### src/rtl/rng_pkg.sv
`default_nettype none
// ============================================================================
//  Module      : rng_pkg
//  Description : Shared types and constants for the RNG card datapath:
//                FSM state encoding, control-path state values, deck
//                geometry and the 16-bit LFSR tap mask.
//  Revision    : 1.0 - initial release
// ============================================================================
package rng_pkg;

  // Datapath FSM state encoding (2-bit, fixed values)
  typedef enum logic [1:0] {
    ST_IDLE    = 2'd0,
    ST_DRAW    = 2'd1,
    ST_CHECK   = 2'd2,
    ST_PRESENT = 2'd3
  } state_t;

  // Upstream control-path states as seen on state_i
  localparam logic CP_IDLE = 1'b0;
  localparam logic CP_SEND = 1'b1;

  // Deck geometry
  localparam int DECK_SIZE = 52;
  localparam int RANKS     = 13;

  // x^16 + x^14 + x^13 + x^11 + 1 -> state bits 15, 13, 12, 10
  localparam int          LFSR_W    = 16;
  localparam logic [15:0] LFSR_TAPS = 16'hB400;

  // Fibonacci feedback bit: XOR of the tapped state bits
  function automatic logic lfsr_feedback(input logic [15:0] s);
    return ^(s & LFSR_TAPS);
  endfunction

endpackage
`default_nettype wire

### src/rtl/rng_lfsr16.sv
`default_nettype none
// ============================================================================
//  Module      : rng_lfsr16
//  Description : Free-running 16-bit Fibonacci LFSR. Shifts every cycle out
//                of reset. A zero seed would lock the register, so it is
//                replaced by 16'h0001.
//  Revision    : 1.0 - initial release
// ============================================================================
module rng_lfsr16 #(
  parameter logic [15:0] SEED = 16'hACE1
) (
  input  logic        clk_i,
  input  logic        rst_i,
  output logic [15:0] lfsr_o
);
  import rng_pkg::*;

  localparam logic [15:0] C_SEED = (SEED == 16'h0000) ? 16'h0001 : SEED;

  logic [15:0] r_lfsr;

  // Shift left every cycle, feedback enters at bit 0
  always_ff @(posedge clk_i or negedge rst_i) begin
    if (!rst_i) begin
      r_lfsr <= C_SEED;
    end else begin
      r_lfsr <= {r_lfsr[14:0], lfsr_feedback(r_lfsr)};
    end
  end

  assign lfsr_o = r_lfsr;

endmodule
`default_nettype wire

### src/rtl/rng_card_datapath.sv
`default_nettype none
// ============================================================================
//  Module      : rng_card_datapath
//  Description : Card dealer behind the RNG control path. A rising edge on
//                state_i (IDLE->SEND) samples the LFSR, folds it into a deck
//                index, linear-probes the dealt mask for a free card and
//                presents it with a valid/ack handshake. No card repeats
//                until a shuffle.
//  Options     : RNG_AUTO_SHUFFLE_EN - a request against an empty deck
//                reshuffles and deals instead of raising empty_err_o.
//  Revision    : 1.0 - initial release
// ============================================================================
module rng_card_datapath #(
  parameter logic [15:0] SEED      = 16'hACE1,
  parameter int          DECK_SIZE = 52,
  parameter int          RANKS     = 13
) (
  input  logic       clk_i,
  input  logic       rst_i,
  input  logic       state_i,
  input  logic       shuffle_i,
  input  logic       card_ack_i,
  output logic [5:0] card_o,
  output logic [1:0] suit_o,
  output logic [3:0] rank_o,
  output logic       card_valid_o,
  output logic       busy_o,
  output logic [5:0] cards_left_o,
  output logic       deck_empty_o,
  output logic       empty_err_o
);
  import rng_pkg::*;

  // Parameter legality: 6-bit index and a 4-suit deck
  if (DECK_SIZE > 64 || DECK_SIZE != 4 * RANKS || RANKS > 16) begin : g_param_err
    $error("rng_card_datapath: DECK_SIZE must be <= 64 and equal 4*RANKS");
  end

  localparam logic [5:0] C_DECK = 6'(DECK_SIZE);
  localparam logic [5:0] C_LAST = 6'(DECK_SIZE - 1);
  localparam logic [5:0] C_R1   = 6'(RANKS);
  localparam logic [5:0] C_R2   = 6'(2 * RANKS);
  localparam logic [5:0] C_R3   = 6'(3 * RANKS);

  // --------------------------------------------------------------------------
  // Random source
  // --------------------------------------------------------------------------
  logic [15:0] w_lfsr;
  logic        w_lfsr_unused;

  rng_lfsr16 #(
    .SEED (SEED)
  ) u_lfsr (
    .clk_i  (clk_i),
    .rst_i  (rst_i),
    .lfsr_o (w_lfsr)
  );

  // Only the low six bits feed the index fold
  assign w_lfsr_unused = ^w_lfsr[15:6];

  // --------------------------------------------------------------------------
  // Registers
  // --------------------------------------------------------------------------
  state_t                 r_state;
  logic                   r_state_q;
  logic [DECK_SIZE-1:0]   r_mask;
  logic [5:0]             r_left;
  logic [5:0]             r_cand;
  logic [5:0]             r_card;
  logic [1:0]             r_suit;
  logic [3:0]             r_rank;
  logic                   r_valid;
  logic                   r_busy;
  logic                   r_err;

  // --------------------------------------------------------------------------
  // Combinational helpers
  // --------------------------------------------------------------------------
  logic       w_req;
  logic [5:0] w_fold;
  logic [5:0] w_next_probe;
  logic       w_taken;
  logic [1:0] w_suit;
  logic [5:0] w_rem;
  logic [3:0] w_rank;

  // Draw request is the IDLE->SEND edge of the control path
  assign w_req = (state_i == CP_SEND) && (r_state_q == CP_IDLE);

  // Fold the 0..63 sample into 0..DECK_SIZE-1 (low indices slightly favoured)
  assign w_fold = (w_lfsr[5:0] >= C_DECK) ? (w_lfsr[5:0] - C_DECK) : w_lfsr[5:0];

  // Linear probe wraps from the last card back to card 0
  assign w_next_probe = (r_cand == C_LAST) ? 6'd0 : (r_cand + 6'd1);

  assign w_taken = r_mask[r_cand];

  // Suit/rank decode of the candidate by compare-subtract (no divider)
  always_comb begin
    w_suit = 2'd0;
    w_rem  = r_cand;
    if (r_cand >= C_R3) begin
      w_suit = 2'd3;
      w_rem  = r_cand - C_R3;
    end else if (r_cand >= C_R2) begin
      w_suit = 2'd2;
      w_rem  = r_cand - C_R2;
    end else if (r_cand >= C_R1) begin
      w_suit = 2'd1;
      w_rem  = r_cand - C_R1;
    end
    w_rank = 4'(w_rem + 6'd1);
  end

  // Previous control-path state for edge detection
  always_ff @(posedge clk_i or negedge rst_i) begin
    if (!rst_i) begin
      r_state_q <= CP_IDLE;
    end else begin
      r_state_q <= state_i;
    end
  end

  // Dealer FSM: request/shuffle handling, fold, probe and present
  always_ff @(posedge clk_i or negedge rst_i) begin
    if (!rst_i) begin
      r_state <= ST_IDLE;
      r_mask  <= '0;
      r_left  <= C_DECK;
      r_cand  <= 6'd0;
      r_card  <= 6'd0;
      r_suit  <= 2'd0;
      r_rank  <= 4'd0;
      r_valid <= 1'b0;
      r_busy  <= 1'b0;
      r_err   <= 1'b0;
    end else begin
      r_err <= 1'b0;
      case (r_state)
        ST_IDLE: begin
          // Shuffle takes effect first so a same-cycle request sees a full deck
          if (shuffle_i) begin
            r_mask <= '0;
            r_left <= C_DECK;
          end
          if (w_req) begin
            if (shuffle_i || (r_left != 6'd0)) begin
              r_state <= ST_DRAW;
              r_busy  <= 1'b1;
            end else begin
`ifdef RNG_AUTO_SHUFFLE_EN
              r_mask  <= '0;
              r_left  <= C_DECK;
              r_state <= ST_DRAW;
              r_busy  <= 1'b1;
`else
              r_err   <= 1'b1;
`endif
            end
          end
        end

        ST_DRAW: begin
          r_cand  <= w_fold;
          r_state <= ST_CHECK;
        end

        ST_CHECK: begin
          // At least one card is free on entry, so this loop always ends
          if (!w_taken) begin
            r_mask[r_cand] <= 1'b1;
            if (r_left != 6'd0) begin
              r_left <= r_left - 6'd1;
            end
            r_card  <= r_cand;
            r_suit  <= w_suit;
            r_rank  <= w_rank;
            r_valid <= 1'b1;
            r_state <= ST_PRESENT;
          end else begin
            r_cand <= w_next_probe;
          end
        end

        ST_PRESENT: begin
          // Card fields are left holding the last dealt card after ack
          if (card_ack_i) begin
            r_valid <= 1'b0;
            r_busy  <= 1'b0;
            r_state <= ST_IDLE;
          end
        end

        default: begin
          r_state <= ST_IDLE;
          r_valid <= 1'b0;
          r_busy  <= 1'b0;
        end
      endcase
    end
  end

  // --------------------------------------------------------------------------
  // Outputs
  // --------------------------------------------------------------------------
  assign card_o       = r_card;
  assign suit_o       = r_suit;
  assign rank_o       = r_rank;
  assign card_valid_o = r_valid;
  assign busy_o       = r_busy;
  assign cards_left_o = r_left;
  assign deck_empty_o = (r_left == 6'd0);
`ifdef RNG_AUTO_SHUFFLE_EN
  assign empty_err_o  = 1'b0;
`else
  assign empty_err_o  = r_err;
`endif

endmodule
`default_nettype wire
### config.mk
export PLATFORM = asap7
export DESIGN_NAME = rng_card_datapath
export DESIGN_NICKNAME = d
export VERILOG_FILES = /design/src/rtl/rng_pkg.sv /design/src/rtl/rng_lfsr16.sv /design/src/rtl/rng_card_datapath.sv
export SDC_FILE = /design/constraint.sdc
export NUM_CORES = 1
export LEC_CHECK = 0
export ABC_AREA = 1
export BUFFER_PORTS_ARGS = -buffer_cell BUFx3_ASAP7_75t_R
export CAP_MARGIN = 20
export CORE_ASPECT_RATIO = 0.6
export CORE_MARGIN = 1
export CORE_UTILIZATION = 24
export CORNER = TC
export DETAILED_ROUTE_END_ITERATION = 6
export PLACE_DENSITY_LB_ADDON = 0.12
export SLEW_MARGIN = 10
export SYNTH_ARGS = -nofsm -noshare
export SYNTH_HDL_FRONTEND = slang
export SYNTH_SLANG_ARGS = --single-unit
### constraint.sdc
# times in ps, capacitances in fF
create_clock -name clk_i -period 460 [get_ports clk_i]
set_input_delay 69 -clock clk_i [delete_from_list [all_inputs] [get_ports clk_i]]
set_output_delay 69 -clock clk_i [all_outputs]
set_load 1 [all_outputs]
==> results of run 1 <==
==> synthesized netlist by cell type <==
| library cell | n | share of area |
|---|---|---|
| AND4x1_ASAP7_75t_R | 1 | 0.0011 |
| NOR2x1_ASAP7_75t_R | 63 | 0.058 |
| INVx1_ASAP7_75t_R | 64 | 0.030 |
| OA211x2_ASAP7_75t_R | 1 | 0.0012 |
| AO21x1_ASAP7_75t_R | 25 | 0.023 |
| INVx11_ASAP7_75t_R | 1 | 0.0020 |
| INVx2_ASAP7_75t_R | 2 | 0.0012 |
| AND2x4_ASAP7_75t_R | 1 | 0.0015 |
| AND3x1_ASAP7_75t_R | 12 | 0.011 |
| NAND2x1_ASAP7_75t_R | 125 | 0.12 |
| BUFx4f_ASAP7_75t_R | 3 | 0.0037 |
| OR3x1_ASAP7_75t_R | 6 | 0.0056 |
| OAI22x1_ASAP7_75t_R | 2 | 0.0031 |
| BUFx12f_ASAP7_75t_R | 7 | 0.019 |
| OAI21x1_ASAP7_75t_R | 27 | 0.033 |
| AOI22x1_ASAP7_75t_R | 1 | 0.0015 |
| OA22x2_ASAP7_75t_R | 1 | 0.0015 |
| DFFASRHQNx1_ASAP7_75t_R | 98 | 0.39 |
| INVx4_ASAP7_75t_R | 1 | 0.00093 |
| XOR2x2_ASAP7_75t_R | 12 | 0.020 |
| NAND2x2_ASAP7_75t_R | 22 | 0.034 |
| BUFx2_ASAP7_75t_R | 13 | 0.010 |
| NOR3x1_ASAP7_75t_R | 3 | 0.0051 |
| BUFx3_ASAP7_75t_R | 7 | 0.0065 |
| INVx3_ASAP7_75t_R | 1 | 0.00077 |
| AND2x2_ASAP7_75t_R | 63 | 0.058 |
| BUFx6f_ASAP7_75t_R | 1 | 0.0015 |
| OR4x1_ASAP7_75t_R | 1 | 0.0011 |
| TIEHIx1_ASAP7_75t_R | 1 | 0.00046 |
| INVx8_ASAP7_75t_R | 1 | 0.0015 |
| NOR2x2_ASAP7_75t_R | 3 | 0.0046 |
| AOI21x1_ASAP7_75t_R | 67 | 0.083 |
| OA21x2_ASAP7_75t_R | 10 | 0.011 |
| NAND3x1_ASAP7_75t_R | 31 | 0.053 |
==> critical path: cells and delay by family, from the launching register on <==
kind | cells | cell delay (ps)
and+or+nand+nor | 8 | 152
buffers and inverters | 3 | 108
DFF | 1 | 91
AOI/OAI and AO/OA | 2 | 31
==> layout make-up <==
cell class / count / area share
Sequential cell: 98 / 0.345
Timing Repair Buffer: 59 / 0.0523
Multi-Input combinational cell: 477 / 0.463
Clock inverter: 7 / 0.0156
Tie cell: 98 / 0.0398
Inverter: 70 / 0.0317
Clock buffer: 9 / 0.0146
Tap cell: 141 / 0.0382
==> layout by cell type, fill, tap and decap left out <==
master	Yosys	routed
AND2x2_ASAP7_75t_R	63	63
AND2x4_ASAP7_75t_R	1	1
AND3x1_ASAP7_75t_R	12	12
AND4x1_ASAP7_75t_R	1	1
AO21x1_ASAP7_75t_R	25	25
AOI21x1_ASAP7_75t_R	67	67
AOI22x1_ASAP7_75t_R	1	1
BUFx3_ASAP7_75t_R	7	51
BUFx6f_ASAP7_75t_R	1	8
BUFx8_ASAP7_75t_R	0	9
CKINVDCx10_ASAP7_75t_R	0	1
CKINVDCx5p33_ASAP7_75t_R	0	2
CKINVDCx8_ASAP7_75t_R	0	1
DFFASRHQNx1_ASAP7_75t_R	98	98
INVx1_ASAP7_75t_R	64	64
INVx11_ASAP7_75t_R	1	1
INVx2_ASAP7_75t_R	2	2
INVx3_ASAP7_75t_R	1	1
INVx4_ASAP7_75t_R	1	1
INVx5_ASAP7_75t_R	0	1
INVx6_ASAP7_75t_R	0	1
INVx8_ASAP7_75t_R	1	2
NAND2x1_ASAP7_75t_R	125	125
NAND2x2_ASAP7_75t_R	22	22
NAND3x1_ASAP7_75t_R	31	31
NOR2x1_ASAP7_75t_R	63	63
NOR2x2_ASAP7_75t_R	3	3
NOR3x1_ASAP7_75t_R	3	3
OA211x2_ASAP7_75t_R	1	1
OA21x2_ASAP7_75t_R	10	10
OA22x2_ASAP7_75t_R	1	1
OAI21x1_ASAP7_75t_R	27	27
OAI22x1_ASAP7_75t_R	2	2
OR3x1_ASAP7_75t_R	6	6
OR4x1_ASAP7_75t_R	1	1
TIEHIx1_ASAP7_75t_R	1	98
XOR2x2_ASAP7_75t_R	12	12
==> logic make-up (layout without fill, tap and decap cells) <==
kind of cell / Yosys count / count (layout)
simple gates: 331 / 331
compound gates: 134 / 134
buf+inv: 101 / 145
flops: 98 / 98
xor+xnor: 12 / 12
other cells: 1 / 98
==> power groups by stage <==
stage | registers, mW | clock network (mW) | logic, mW
after floorplan | 0.189 | 0 | 0.00556
after global placement | 0.189 | 0 | 0.0128
after detailed placement | 0.189 | 0 | 0.0128
after CTS | 0.183 | 0.200 | 0.0128
after global routing | 0.183 | 0.208 | 0.0140
final | 0.183 | 0.194 | 0.0126
==> layer usage <==
metal,vias up,part of all wire
M7,-,0
M6,0,0
M5,0,0.011
M4,30,0.040
M3,181,0.38
M2,3493,0.57
M1,2301,-
==> state kept, by name (all words and copies together), names as in the netlist, 2 cells and up <==
| name | flops |
|---|---|
| r_mask | 52 |
| r_cand | 6 |
| rank_o | 4 |
| u_lfsr.lfsr_o | 16 |
| cards_left_o | 6 |
| r_state | 2 |
| suit_o | 2 |
| card_o | 6 |
==> path summary, 6_finish.rpt <==
kind                                    endpoint  slack [ps]  cells after the start
worst max-delay path                   card_o[3]          42                     13
worst min-delay path                   r_state_q           9                      1
worst max register to register         card_o[3]          42                     13
worst min register to register  u_lfsr.lfsr_o[9]          46                      1
max in group asynchronous       u_lfsr.lfsr_o[7]         315                      1
min in group asynchronous             r_mask[49]          20                      1
==> per-stage QoR <==
stage / hold slack, ps / instance area, um2
after global placement: 46.9 / 104
after global routing: 4.33 / 108
after floorplan: 42.3 / 98.5
after detailed placement: 47.0 / 104
after CTS: 5.71 / 108
final: 8.52 / 108
==> reports/summary.md, run 1 <==
Layout
* **fill cell total of the finished layout** 1860
* **area of combinational cells with multiple inputs** 49.8 um2
* **Total Nets Final** 818
* **Reg area** 37.1 um2
* **area delta synth->final** 14.2%
* **non-filler instance count after layout** 959
* **antenna diode count** 0
* **share of cells above drive strength 1** 0.237
* **end-of-flow core utilization** 0.279

Synth
* **cell area after synthesis** 94.3 um2
* **combinational family with the most area after synthesis** simple AND/OR/NAND/NOR gates
* **count of warnings emitted by yosys** 1
* **fraction of the mapped netlist area in compound gates** 0.158
* **number of distinct library cell variants in the gate-level netlist after synthesis** 34
* **post-synthesis xor/xnor area fraction** 0.0204
* **Avg Synthesized Cell Area** 0.139 um2
* **Seq/Total Area, Yosys** 0.394
* **adder-cell share of the synthesized area** 0
* **post-synthesis sequential element count** 98
* **Post-Syn Instances** 677
* **simple-gate area share of the yosys netlist** 0.350

Critical path
* **kind of critical path** register to register
* **Critical Path Most Common Cell** NAND2x1_ASAP7_75t_R
* **crit path launch type** register
* **Critical Path Max Stage Delay** 91 ps
* **r2r startpoint** r_cand[0]
* **CP Cell Sequence** BUFx6f -> NAND2x1 -> NAND3x1 -> NAND2x1 -> OAI21x1 -> NAND2x1 -> NOR2x1 -> NAND2x1 -> NOR2x1 -> BUFx6f -> BUFx3 -> NOR2x1 -> AO21x1
* **Crit path required time** 503 ps
* **element type at the critical path end** register
* **Crit. Startpoint** r_cand[0]
* **critical-path cell with the highest stage delay** DFFASRHQNx1_ASAP7_75t_R
* **biggest fanout along the worst timing path** 26
* **worst path arrival time** 460 ps

STA
* **Highest Clock Rate** 2390 MHz
* **slew at the pin with the worst max-slew slack** 241 ps
* **count of endpoints failing setup in the final report** 0
* **setup ws final** 42.4 ps
* **final worst-path cycle share** 0.908
* **aggregate negative setup slack** 0 ps
* **max-slew headroom at the worst pin** 0.246
* **number of failing hold endpoints at the final stage** 0
* **Final Max Slew Viols** 0
* **minimum period implied by the final worst setup slack** 418 ps
* **clock skew after layout** 4.87 ps
* **unrepaired setup endpoints after global routing** false

Power
* **Overall Power** 0.390 mW
* **peak supply drop** 1480 uV
* **share of total power in sequential cells** 0.469
* **P_sw** 0.125 mW
* **switching share of power** 0.322
* **leakage component of the power** 97.9 nW
* **internal power consumption** 0.264 mW
* **Power per Cell Area** 3620 nW/um2
* **Comb power frac** 0.032
* **Clk network pwr share** 0.498

Routing
* **DR vias/cell** 6.26
* **iteration count of the initial detailed-routing pass** 3
* **DRT iter0 DRCs** 113
* **Detail Route M4 WL** 89 um
* **Routed Antenna Nets** 0
* **detailed-route via count** 6005
* **M3 layer wire length in the routed design** 842 um
* **per-cell routed wire length** 2.33 um
* **DRC errors left** 0
* **sum of routed wire length over all layers** 2.23 mm
* **M2 WL** 1.27 mm

Clocking
* **clk sink count** 98
* **clock tree from TritonCTS** built
* **later-pin clock latency in the skew report** 61 ps
* **Hold-fix buffers, CTS** 0
* **total CTS buffers** 9
* **clk buf depth** 2
* **cell at the root of the clock tree** BUFx8_ASAP7_75t_R
* **quantity of gates resized following cts** 0
* **clock edge transition at the registers on the reported setup and hold paths** 22 ps
* **count of buffers added by post-CTS timing repair for setup** 0
* **CTS H-Tree Depth** 3

Floorplan
* **core footprint** 386 um2
* **Initial Utilization** 0.244
* **number of I/O pins** 27
* **Die Span Y** 17.4 um
* **area enclosed by the die boundary** 479 um2
* **row count** 56
* **die extent in x** 27.6 um

Global routing
* **grt total ovfl** 0
* **first-pass GRT wire length** 3.34 mm
* **M3 track demand over resource** 0.0863
* **layer carrying the most global-route usage** M2
* **Overall Global Routing Usage** 0.0583
* **number of global-route vias before repair** 5287
* **M2 usage** 0.178
* **pin count of the biggest net entering global routing** 53
* **M4 layer usage reported by global route** 0.0166

Hold path
* **Hold Path Origin** state_i
* **type of the most critical hold path** input pin to register

Place
* **DP Worst Slack** 50.2 ps
* **Final Wtd Congestion** 0.539
* **placed cell count** 943
* **number of port buffers** 26
* **placed wire-length estimate** 1.61 mm

Flow run
* **number of maximum-capacitance violations** 0

Status
* **run status** completed

Note: power is estimated with default switching activity, not from simulation.
==> inputs of run 2 (changes only) <==
BUFFER_PORTS_ARGS = not set   (was -buffer_cell BUFx3_ASAP7_75t_R)
CORE_MARGIN = 1.5   (was 1)
DONT_BUFFER_PORTS = 1   (was not set)
clock period = 440 ps   (was 460 ps; I/O delays follow)
==> reports/summary.md, run 2 (synthesized netlist as in run 1, its figures left out) <==
Global routing
* **number of global-route vias before repair** 5217, was 5287
* **grt total ovfl** 0, unchanged
* **Overall Global Routing Usage** 0.0512, was 0.0583
* **first-pass GRT wire length** 3.27 mm, was 3.34 mm
* **pin count of the biggest net entering global routing** 88, was 53

Power
* **Comb power frac** 0.031, was 0.032
* **internal power consumption** 0.276 mW, was 0.264 mW
* **share of total power in sequential cells** 0.470, was 0.469
* **Overall Power** 0.407 mW, was 0.390 mW
* **Power per Cell Area** 3870 nW/um2, was 3620 nW/um2
* **switching share of power** 0.321, was 0.322
* **leakage component of the power** 92.2 nW, was 97.9 nW
* **peak supply drop** 1730 uV, was 1480 uV
* **P_sw** 0.131 mW, was 0.125 mW
* **Clk network pwr share** 0.499, was 0.498

Routing
* **M3 layer wire length in the routed design** 857 um, was 842 um
* **sum of routed wire length over all layers** 2.20 mm, was 2.23 mm
* **DR vias/cell** 6.39, was 6.26
* **DRT iter0 DRCs** 106, was 113
* **per-cell routed wire length** 2.37 um, was 2.33 um
* **DRC errors left** 0, unchanged
* **Detail Route M4 WL** 96 um, was 89 um
* **detailed-route via count** 5933, was 6005
* **iteration count of the initial detailed-routing pass** 2, was 3
* **M2 WL** 1.21 mm, was 1.27 mm
* **Routed Antenna Nets** 0, unchanged

STA
* **final hold slack** 4.80 ps, was 8.52 ps
* **number of failing hold endpoints at the final stage** 0, unchanged
* **Final Max Slew Viols** 0, unchanged
* **count of endpoints failing setup in the final report** 0, unchanged
* **slew at the pin with the worst max-slew slack** 183 ps, was 241 ps
* **final worst-path cycle share** 0.931, was 0.908
* **Highest Clock Rate** 2440 MHz, was 2390 MHz
* **clock skew after layout** 5.25 ps, was 4.87 ps
* **aggregate negative setup slack** 0 ps, unchanged
* **setup ws final** 30.6 ps, was 42.4 ps
* **minimum period implied by the final worst setup slack** 409 ps, was 418 ps
* **max-slew headroom at the worst pin** 0.428, was 0.246
* **unrepaired setup endpoints after global routing** false, unchanged

Layout
* **commonest cells after routing, fill and taps aside** 125 x NAND2x1_ASAP7_75t_R, 98 x DFFASRHQNx1_ASAP7_75t_R, 98 x TIEHIx1_ASAP7_75t_R, unchanged
* **Total Nets Final** 788, was 818
* **share of cells above drive strength 1** 0.208, was 0.237
* **most frequent standard cell in the layout excluding fill and tap cells** NAND2x1_ASAP7_75t_R, unchanged
* **Reg with most FFs** r_mask, unchanged
* **non-filler instance count after layout** 929, was 959
* **antenna diode count** 0, unchanged
* **end-of-flow core utilization** 0.272, was 0.279
* **area delta synth->final** 11.5%, was 14.2%
* **summed area of non-filler cells in the final layout** 105 um2, was 108 um2
* **Largest register FFs** 52, unchanged

Floorplan
* **core footprint** 386 um2, unchanged
* **row count** 56, unchanged
* **Die Span Y** 18.4 um, was 17.4 um
* **number of I/O pins** 27, unchanged
* **die extent in x** 28.6 um, was 27.6 um
* **area enclosed by the die boundary** 525 um2, was 479 um2
* **Initial Utilization** 0.244, unchanged

Critical path
* **critical-path cell with the highest stage delay** DFFASRHQNx1_ASAP7_75t_R, unchanged
* **Critical Path Most Common Cell** NAND2x1_ASAP7_75t_R, unchanged
* **element type at the critical path end** register, unchanged
* **Crit path required time** 482 ps, was 503 ps
* **kind of critical path** register to register, unchanged
* **biggest fanout along the worst timing path** 34, was 26
* **buffering stage count on the worst path with inverters included** 3, unchanged
* **CP Cell Sequence** INVx8 -> NAND2x1 -> NAND3x1 -> NAND2x1 -> OAI21x1 -> NAND2x1 -> NOR2x1 -> NAND2x1 -> NOR2x1 -> BUFx6f -> BUFx6f -> NAND2x1 -> OA21x2, was BUFx6f -> NAND2x1 -> NAND3x1 -> NAND2x1 -> OAI21x1 -> NAND2x1 -> NOR2x1 -> NAND2x1 -> NOR2x1 -> BUFx6f -> BUFx3 -> NOR2x1 -> AO21x1
* **cell class contributing the biggest share of worst-path delay** simple AND/OR/NAND/NOR gates, unchanged
* **Critical Path Max Stage Delay** 96 ps, was 91 ps
* **crit path launch type** register, unchanged
* **worst path arrival time** 451 ps, was 460 ps

Flow run
* **number of maximum-capacitance violations** 0, unchanged

Place
* **number of port buffers** 0, was 26
* **DP Worst Slack** 32.3 ps, was 50.2 ps
* **placed wire-length estimate** 1.53 mm, was 1.61 mm
* **Final Wtd Congestion** 0.539, unchanged
* **post-placement cell area** 101 um2, was 104 um2
* **placed cell count** 909, was 943

Clocking
* **CTS H-Tree Depth** 3, unchanged
* **Hold-fix buffers, CTS** 3, was 0
* **clk sink count** 98, unchanged
* **total CTS buffers** 9, unchanged
* **count of buffers added by post-CTS timing repair for setup** 0, unchanged
* **clock edge transition at the registers on the reported setup and hold paths** 22 ps, about the same
* **cell at the root of the clock tree** BUFx8_ASAP7_75t_R, unchanged
* **clk buf depth** 2, unchanged
* **later-pin clock latency in the skew report** 61 ps, about the same
* **clock tree from TritonCTS** built, unchanged

Hold path
* **type of the most critical hold path** input pin to register, unchanged

Status
* **run status** completed, unchanged

## run 2: changes by cell type in the layout (fill, tap and decap cells not counted)
cell / before / now
INVx5_ASAP7_75t_R: 1 / 0
BUFx8_ASAP7_75t_R: 9 / 10
INVx6_ASAP7_75t_R: 1 / 2
CKINVDCx5p33_ASAP7_75t_R: 2 / 0
CKINVDCx10_ASAP7_75t_R: 1 / 0
BUFx2_ASAP7_75t_R: 0 / 3
BUFx3_ASAP7_75t_R: 51 / 18
BUFx6f_ASAP7_75t_R: 8 / 6
BUFx10_ASAP7_75t_R: 0 / 1
CKINVDCx6p67_ASAP7_75t_R: 0 / 3
## run 2: path summary, 6_finish.rpt
kind | startpoint | to | slack [ps] | depth (start not counted)
max | r_cand[0] | rank_o[0] | 31 | 13
min | state_i | r_state_q | 5 | 1
max reg2reg | r_cand[0] | rank_o[0] | 31 | 13
min reg2reg | u_lfsr.lfsr_o[14] | u_lfsr.lfsr_o[15] | 46 | 1
max in group asynchronous | rst_i | r_mask[14] | 367 | 1
min in group asynchronous | rst_i | r_mask[37] | 16 | 1
## run 2: per-layer routing
| layer | GRT usage | share of wire | vias up |
|---|---|---|---|
| M7 | 0 | 0 | - |
| M5 | 0.00775 | 0.016 | 0 |
| M1 | - | - | 2241 |
| M2 | 0.150 | 0.55 | 3502 |
| M3 | 0.0796 | 0.39 | 161 |
| M6 | 0 | 0 | 0 |
| M4 | 0.0158 | 0.044 | 29 |
## run 2: final cells by class
type                    count  area (um2)
inverters                  70        3.41
well taps                 141        4.11
flip-flops and latches     98        37.1
repair buffers             29        3.05
clock buffers               9        1.57
clock inverters             7        1.75
tie cells                  98        4.29
fillers                  1803         281
multi-input cells         477        49.8
## run 2: power groups by stage
stage | Sequential (mW) | Combinational (mW) | Clock (mW)
floorplan | 0.197 | 0.00581 | 0
global placement | 0.197 | 0.00581 | 0
detailed placement | 0.197 | 0.00581 | 0
CTS | 0.191 | 0.0125 | 0.210
global route | 0.191 | 0.0140 | 0.217
finish | 0.191 | 0.0125 | 0.203
## run 2: worst reg2reg max path, stage delays in order (launching register included)
cell	delay (ps)
DFFASRHQNx1_ASAP7_75t_R	96
INVx8_ASAP7_75t_R	43
NAND2x1_ASAP7_75t_R	33
NAND3x1_ASAP7_75t_R	14
NAND2x1_ASAP7_75t_R	18
OAI21x1_ASAP7_75t_R	20
NAND2x1_ASAP7_75t_R	20
NOR2x1_ASAP7_75t_R	15
NAND2x1_ASAP7_75t_R	19
NOR2x1_ASAP7_75t_R	19
BUFx6f_ASAP7_75t_R	28
BUFx6f_ASAP7_75t_R	31
NAND2x1_ASAP7_75t_R	14
OA21x2_ASAP7_75t_R	22
==> inputs of run 3 (changes only) <==
--- a/config.mk
+++ b/config.mk
@@ -15,4 +15,5 @@
 export DONT_BUFFER_PORTS = 1
 export PLACE_DENSITY_LB_ADDON = 0.12
+export RECOVER_POWER = 100
 export SLEW_MARGIN = 10
 export SYNTH_ARGS = -nofsm -noshare
==> constraint.sdc (replaced) <==
# times in ps, capacitances in fF
create_clock -name clk_i -period 440 [get_ports clk_i]
set_input_delay 44 -clock clk_i [delete_from_list [all_inputs] [get_ports clk_i]]
set_output_delay 44 -clock clk_i [all_outputs]
set_load 1 [all_outputs]
==> reports/summary.md, run 3 (synthesized netlist as in run 1, its figures left out) <==
Layout
* **Largest register FFs** 52, unchanged
* **area delta synth->final** 10.9%, was 11.5%
* **share of cells above drive strength 1** 0.198, was 0.208
* **antenna diode count** 0, unchanged
* **Reg with most FFs** r_mask, unchanged
* **area of combinational cells with multiple inputs** 49.1 um2, was 49.8 um2
* **commonest cells after routing, fill and taps aside** 136 x NAND2x1_ASAP7_75t_R, 98 x DFFASRHQNx1_ASAP7_75t_R, 98 x TIEHIx1_ASAP7_75t_R, was 125 x NAND2x1_ASAP7_75t_R, 98 x DFFASRHQNx1_ASAP7_75t_R, 98 x TIEHIx1_ASAP7_75t_R
* **most frequent standard cell in the layout excluding fill and tap cells** NAND2x1_ASAP7_75t_R, unchanged
* **Total Nets Final** 792, was 788
* **summed area of non-filler cells in the final layout** 105 um2, about the same
* **fill cell total of the finished layout** 1814, was 1803
* **Reg area** 37.1 um2, unchanged

Routing
* **detailed-route via count** 5934, was 5933
* **M3 layer wire length in the routed design** 834 um, was 857 um
* **Routed Antenna Nets** 0, unchanged
* **per-cell routed wire length** 2.32 um, was 2.37 um
* **DR vias/cell** 6.36, was 6.39
* **iteration count of the initial detailed-routing pass** 2, unchanged
* **M2 WL** 1.20 mm, was 1.21 mm
* **sum of routed wire length over all layers** 2.17 mm, was 2.20 mm
* **DRT iter0 DRCs** 117, was 106
* **Detail Route M4 WL** 93 um, was 96 um
* **DRC errors left** 0, unchanged

Place
* **post-placement cell area** 101 um2, unchanged
* **Final Wtd Congestion** 0.539, unchanged
* **number of port buffers** 0, unchanged
* **placed wire-length estimate** 1.53 mm, unchanged

Hold path
* **Hold Path Origin** card_ack_i, was state_i
* **count of cells along the worst hold path** 3, was 1
* **type of the most critical hold path** input pin to register, unchanged
* **worst hold path endpoint** card_valid_o, was r_state_q

Critical path
* **r2r startpoint** r_cand[1], was r_cand[0]
* **reg-to-reg slack, setup** 29 ps, was 31 ps
* **worst path arrival time** 449 ps, was 451 ps
* **Crit path required time** 478 ps, was 482 ps
* **element type at the critical path end** register, unchanged
* **reg-to-reg endpoint** r_mask[14], was rank_o[0]
* **crit path launch type** register, unchanged
* **biggest fanout along the worst timing path** 17, was 34
* **number of cells on the worst reg-to-reg path** 12, was 13
* **kind of critical path** register to register, unchanged

Clocking
* **later-pin clock latency in the skew report** 61 ps, about the same
* **CTS H-Tree Depth** 3, unchanged
* **clk buf depth** 2, unchanged
* **clk sink count** 98, unchanged
* **clock tree from TritonCTS** built, unchanged
* **total CTS buffers** 9, unchanged
* **cell at the root of the clock tree** BUFx8_ASAP7_75t_R, unchanged
* **count of buffers added by post-CTS timing repair for setup** 0, unchanged
* **clock edge transition at the registers on the reported setup and hold paths** 22 ps, about the same
* **Hold-fix buffers, CTS** 8, was 3

STA
* **Highest Clock Rate** 2430 MHz, was 2440 MHz
* **unrepaired setup endpoints after global routing** false, unchanged
* **max-slew headroom at the worst pin** -0.609, was 0.428
* **number of failing hold endpoints at the final stage** 0, unchanged
* **clock skew after layout** 5.45 ps, was 5.25 ps
* **minimum period implied by the final worst setup slack** 411 ps, was 409 ps
* **aggregate negative setup slack** 0 ps, unchanged
* **Final Max Slew Viols** 99, was 0
* **final worst-path cycle share** 0.934, was 0.931
* **count of endpoints failing setup in the final report** 0, unchanged
* **slew at the pin with the worst max-slew slack** 515 ps, was 183 ps

Floorplan
* **die extent in x** 28.6 um, unchanged
* **Initial Utilization** 0.244, unchanged
* **number of I/O pins** 27, unchanged
* **area enclosed by the die boundary** 525 um2, unchanged
* **row count** 56, unchanged
* **Die Span Y** 18.4 um, unchanged
* **core footprint** 386 um2, unchanged

Flow run
* **number of maximum-capacitance violations** 1, was 0

Global routing
* **pin count of the biggest net entering global routing** 99, was 88
* **number of global-route vias before repair** 5211, was 5217
* **first-pass GRT wire length** 3.24 mm, was 3.27 mm
* **grt total ovfl** 0, unchanged
* **Overall Global Routing Usage** 0.0504, was 0.0512

Power
* **Power per Cell Area** 3900 nW/um2, was 3870 nW/um2
* **leakage component of the power** 91.4 nW, was 92.2 nW
* **peak supply drop** 1750 uV, was 1730 uV

Status
* **failing checks** capacitance limit, slew limit
* **run status** complete, but fails checks, was completed

-- run 3: worst max-delay path by stage --
stage / start / endpoint
global route: r_cand[0] / rank_o[3]
global placement: r_cand[1] / r_mask[7]
finish: r_cand[1] / r_mask[14]
CTS: r_cand[1] / r_mask[7]
floorplan: r_cand[2] / r_mask[10]
detailed placement: r_cand[1] / r_mask[37]
-- run 3: routing by layer --
metal  GRT usage  share of wire  vias to the layer above
M4        0.0156          0.043                       29
M6             0              0                        0
M2         0.149           0.56                     3495
M5       0.00767          0.016                        0
M3        0.0772           0.39                      161
M1             -              -                     2249
M7             0              0                        -
-- run 3: final cells by class --
cell class	count	share of cell area
multi-input combinational	477	0.470
sequential	98	0.355
tie	98	0.0410
tap	141	0.0393
inverter	70	0.0326
timing repair buffer	33	0.0300
clock inverter	7	0.0167
clock buffer	9	0.0151
-- run 3: critical path, cell delays in order, from the launching register on --
cell and delay, ps:
DFFASRHQNx1_ASAP7_75t_R 56, BUFx3_ASAP7_75t_R 38, NOR2x2_ASAP7_75t_R 53, NAND3x1_ASAP7_75t_R 37, NAND2x1_ASAP7_75t_R 14, OAI21x1_ASAP7_75t_R 26, NAND2x1_ASAP7_75t_R 15, NOR2x1_ASAP7_75t_R 15
NAND2x1_ASAP7_75t_R 14, AOI21x1_ASAP7_75t_R 22, BUFx2_ASAP7_75t_R 58, NAND2x2_ASAP7_75t_R 15, AOI21x1_ASAP7_75t_R 14
-- run 3: stage by stage --
| stage | hold slack, ps | util | total power, mW | setup WS, ps | instances |
|---|---|---|---|---|---|
| CTS | 5.32 | 0.273 | 0.414 | 32.1 | 933 |
| global route | 5.88 | 0.271 | 0.423 | 12.0 | 933 |
| floorplan | 17.3 | - | 0.203 | 76.2 | 774 |
| finish | 8.08 | 0.271 | 0.408 | 29.2 | 933 |
| global placement | 30.9 | 0.263 | 0.203 | 36.9 | 909 |
| detailed placement | 31.4 | 0.263 | 0.203 | 32.3 | 909 |
-- run 3: power by group --
group / leakage, nW / internal [mW] / switching (mW)
combinational: 70.3 / 0.000837 / 0.0116
sequential: 17.7 / 0.192 / 0.0000694
clock: 3.40 / 0.0842 / 0.120
total: 91.4 / 0.277 / 0.131
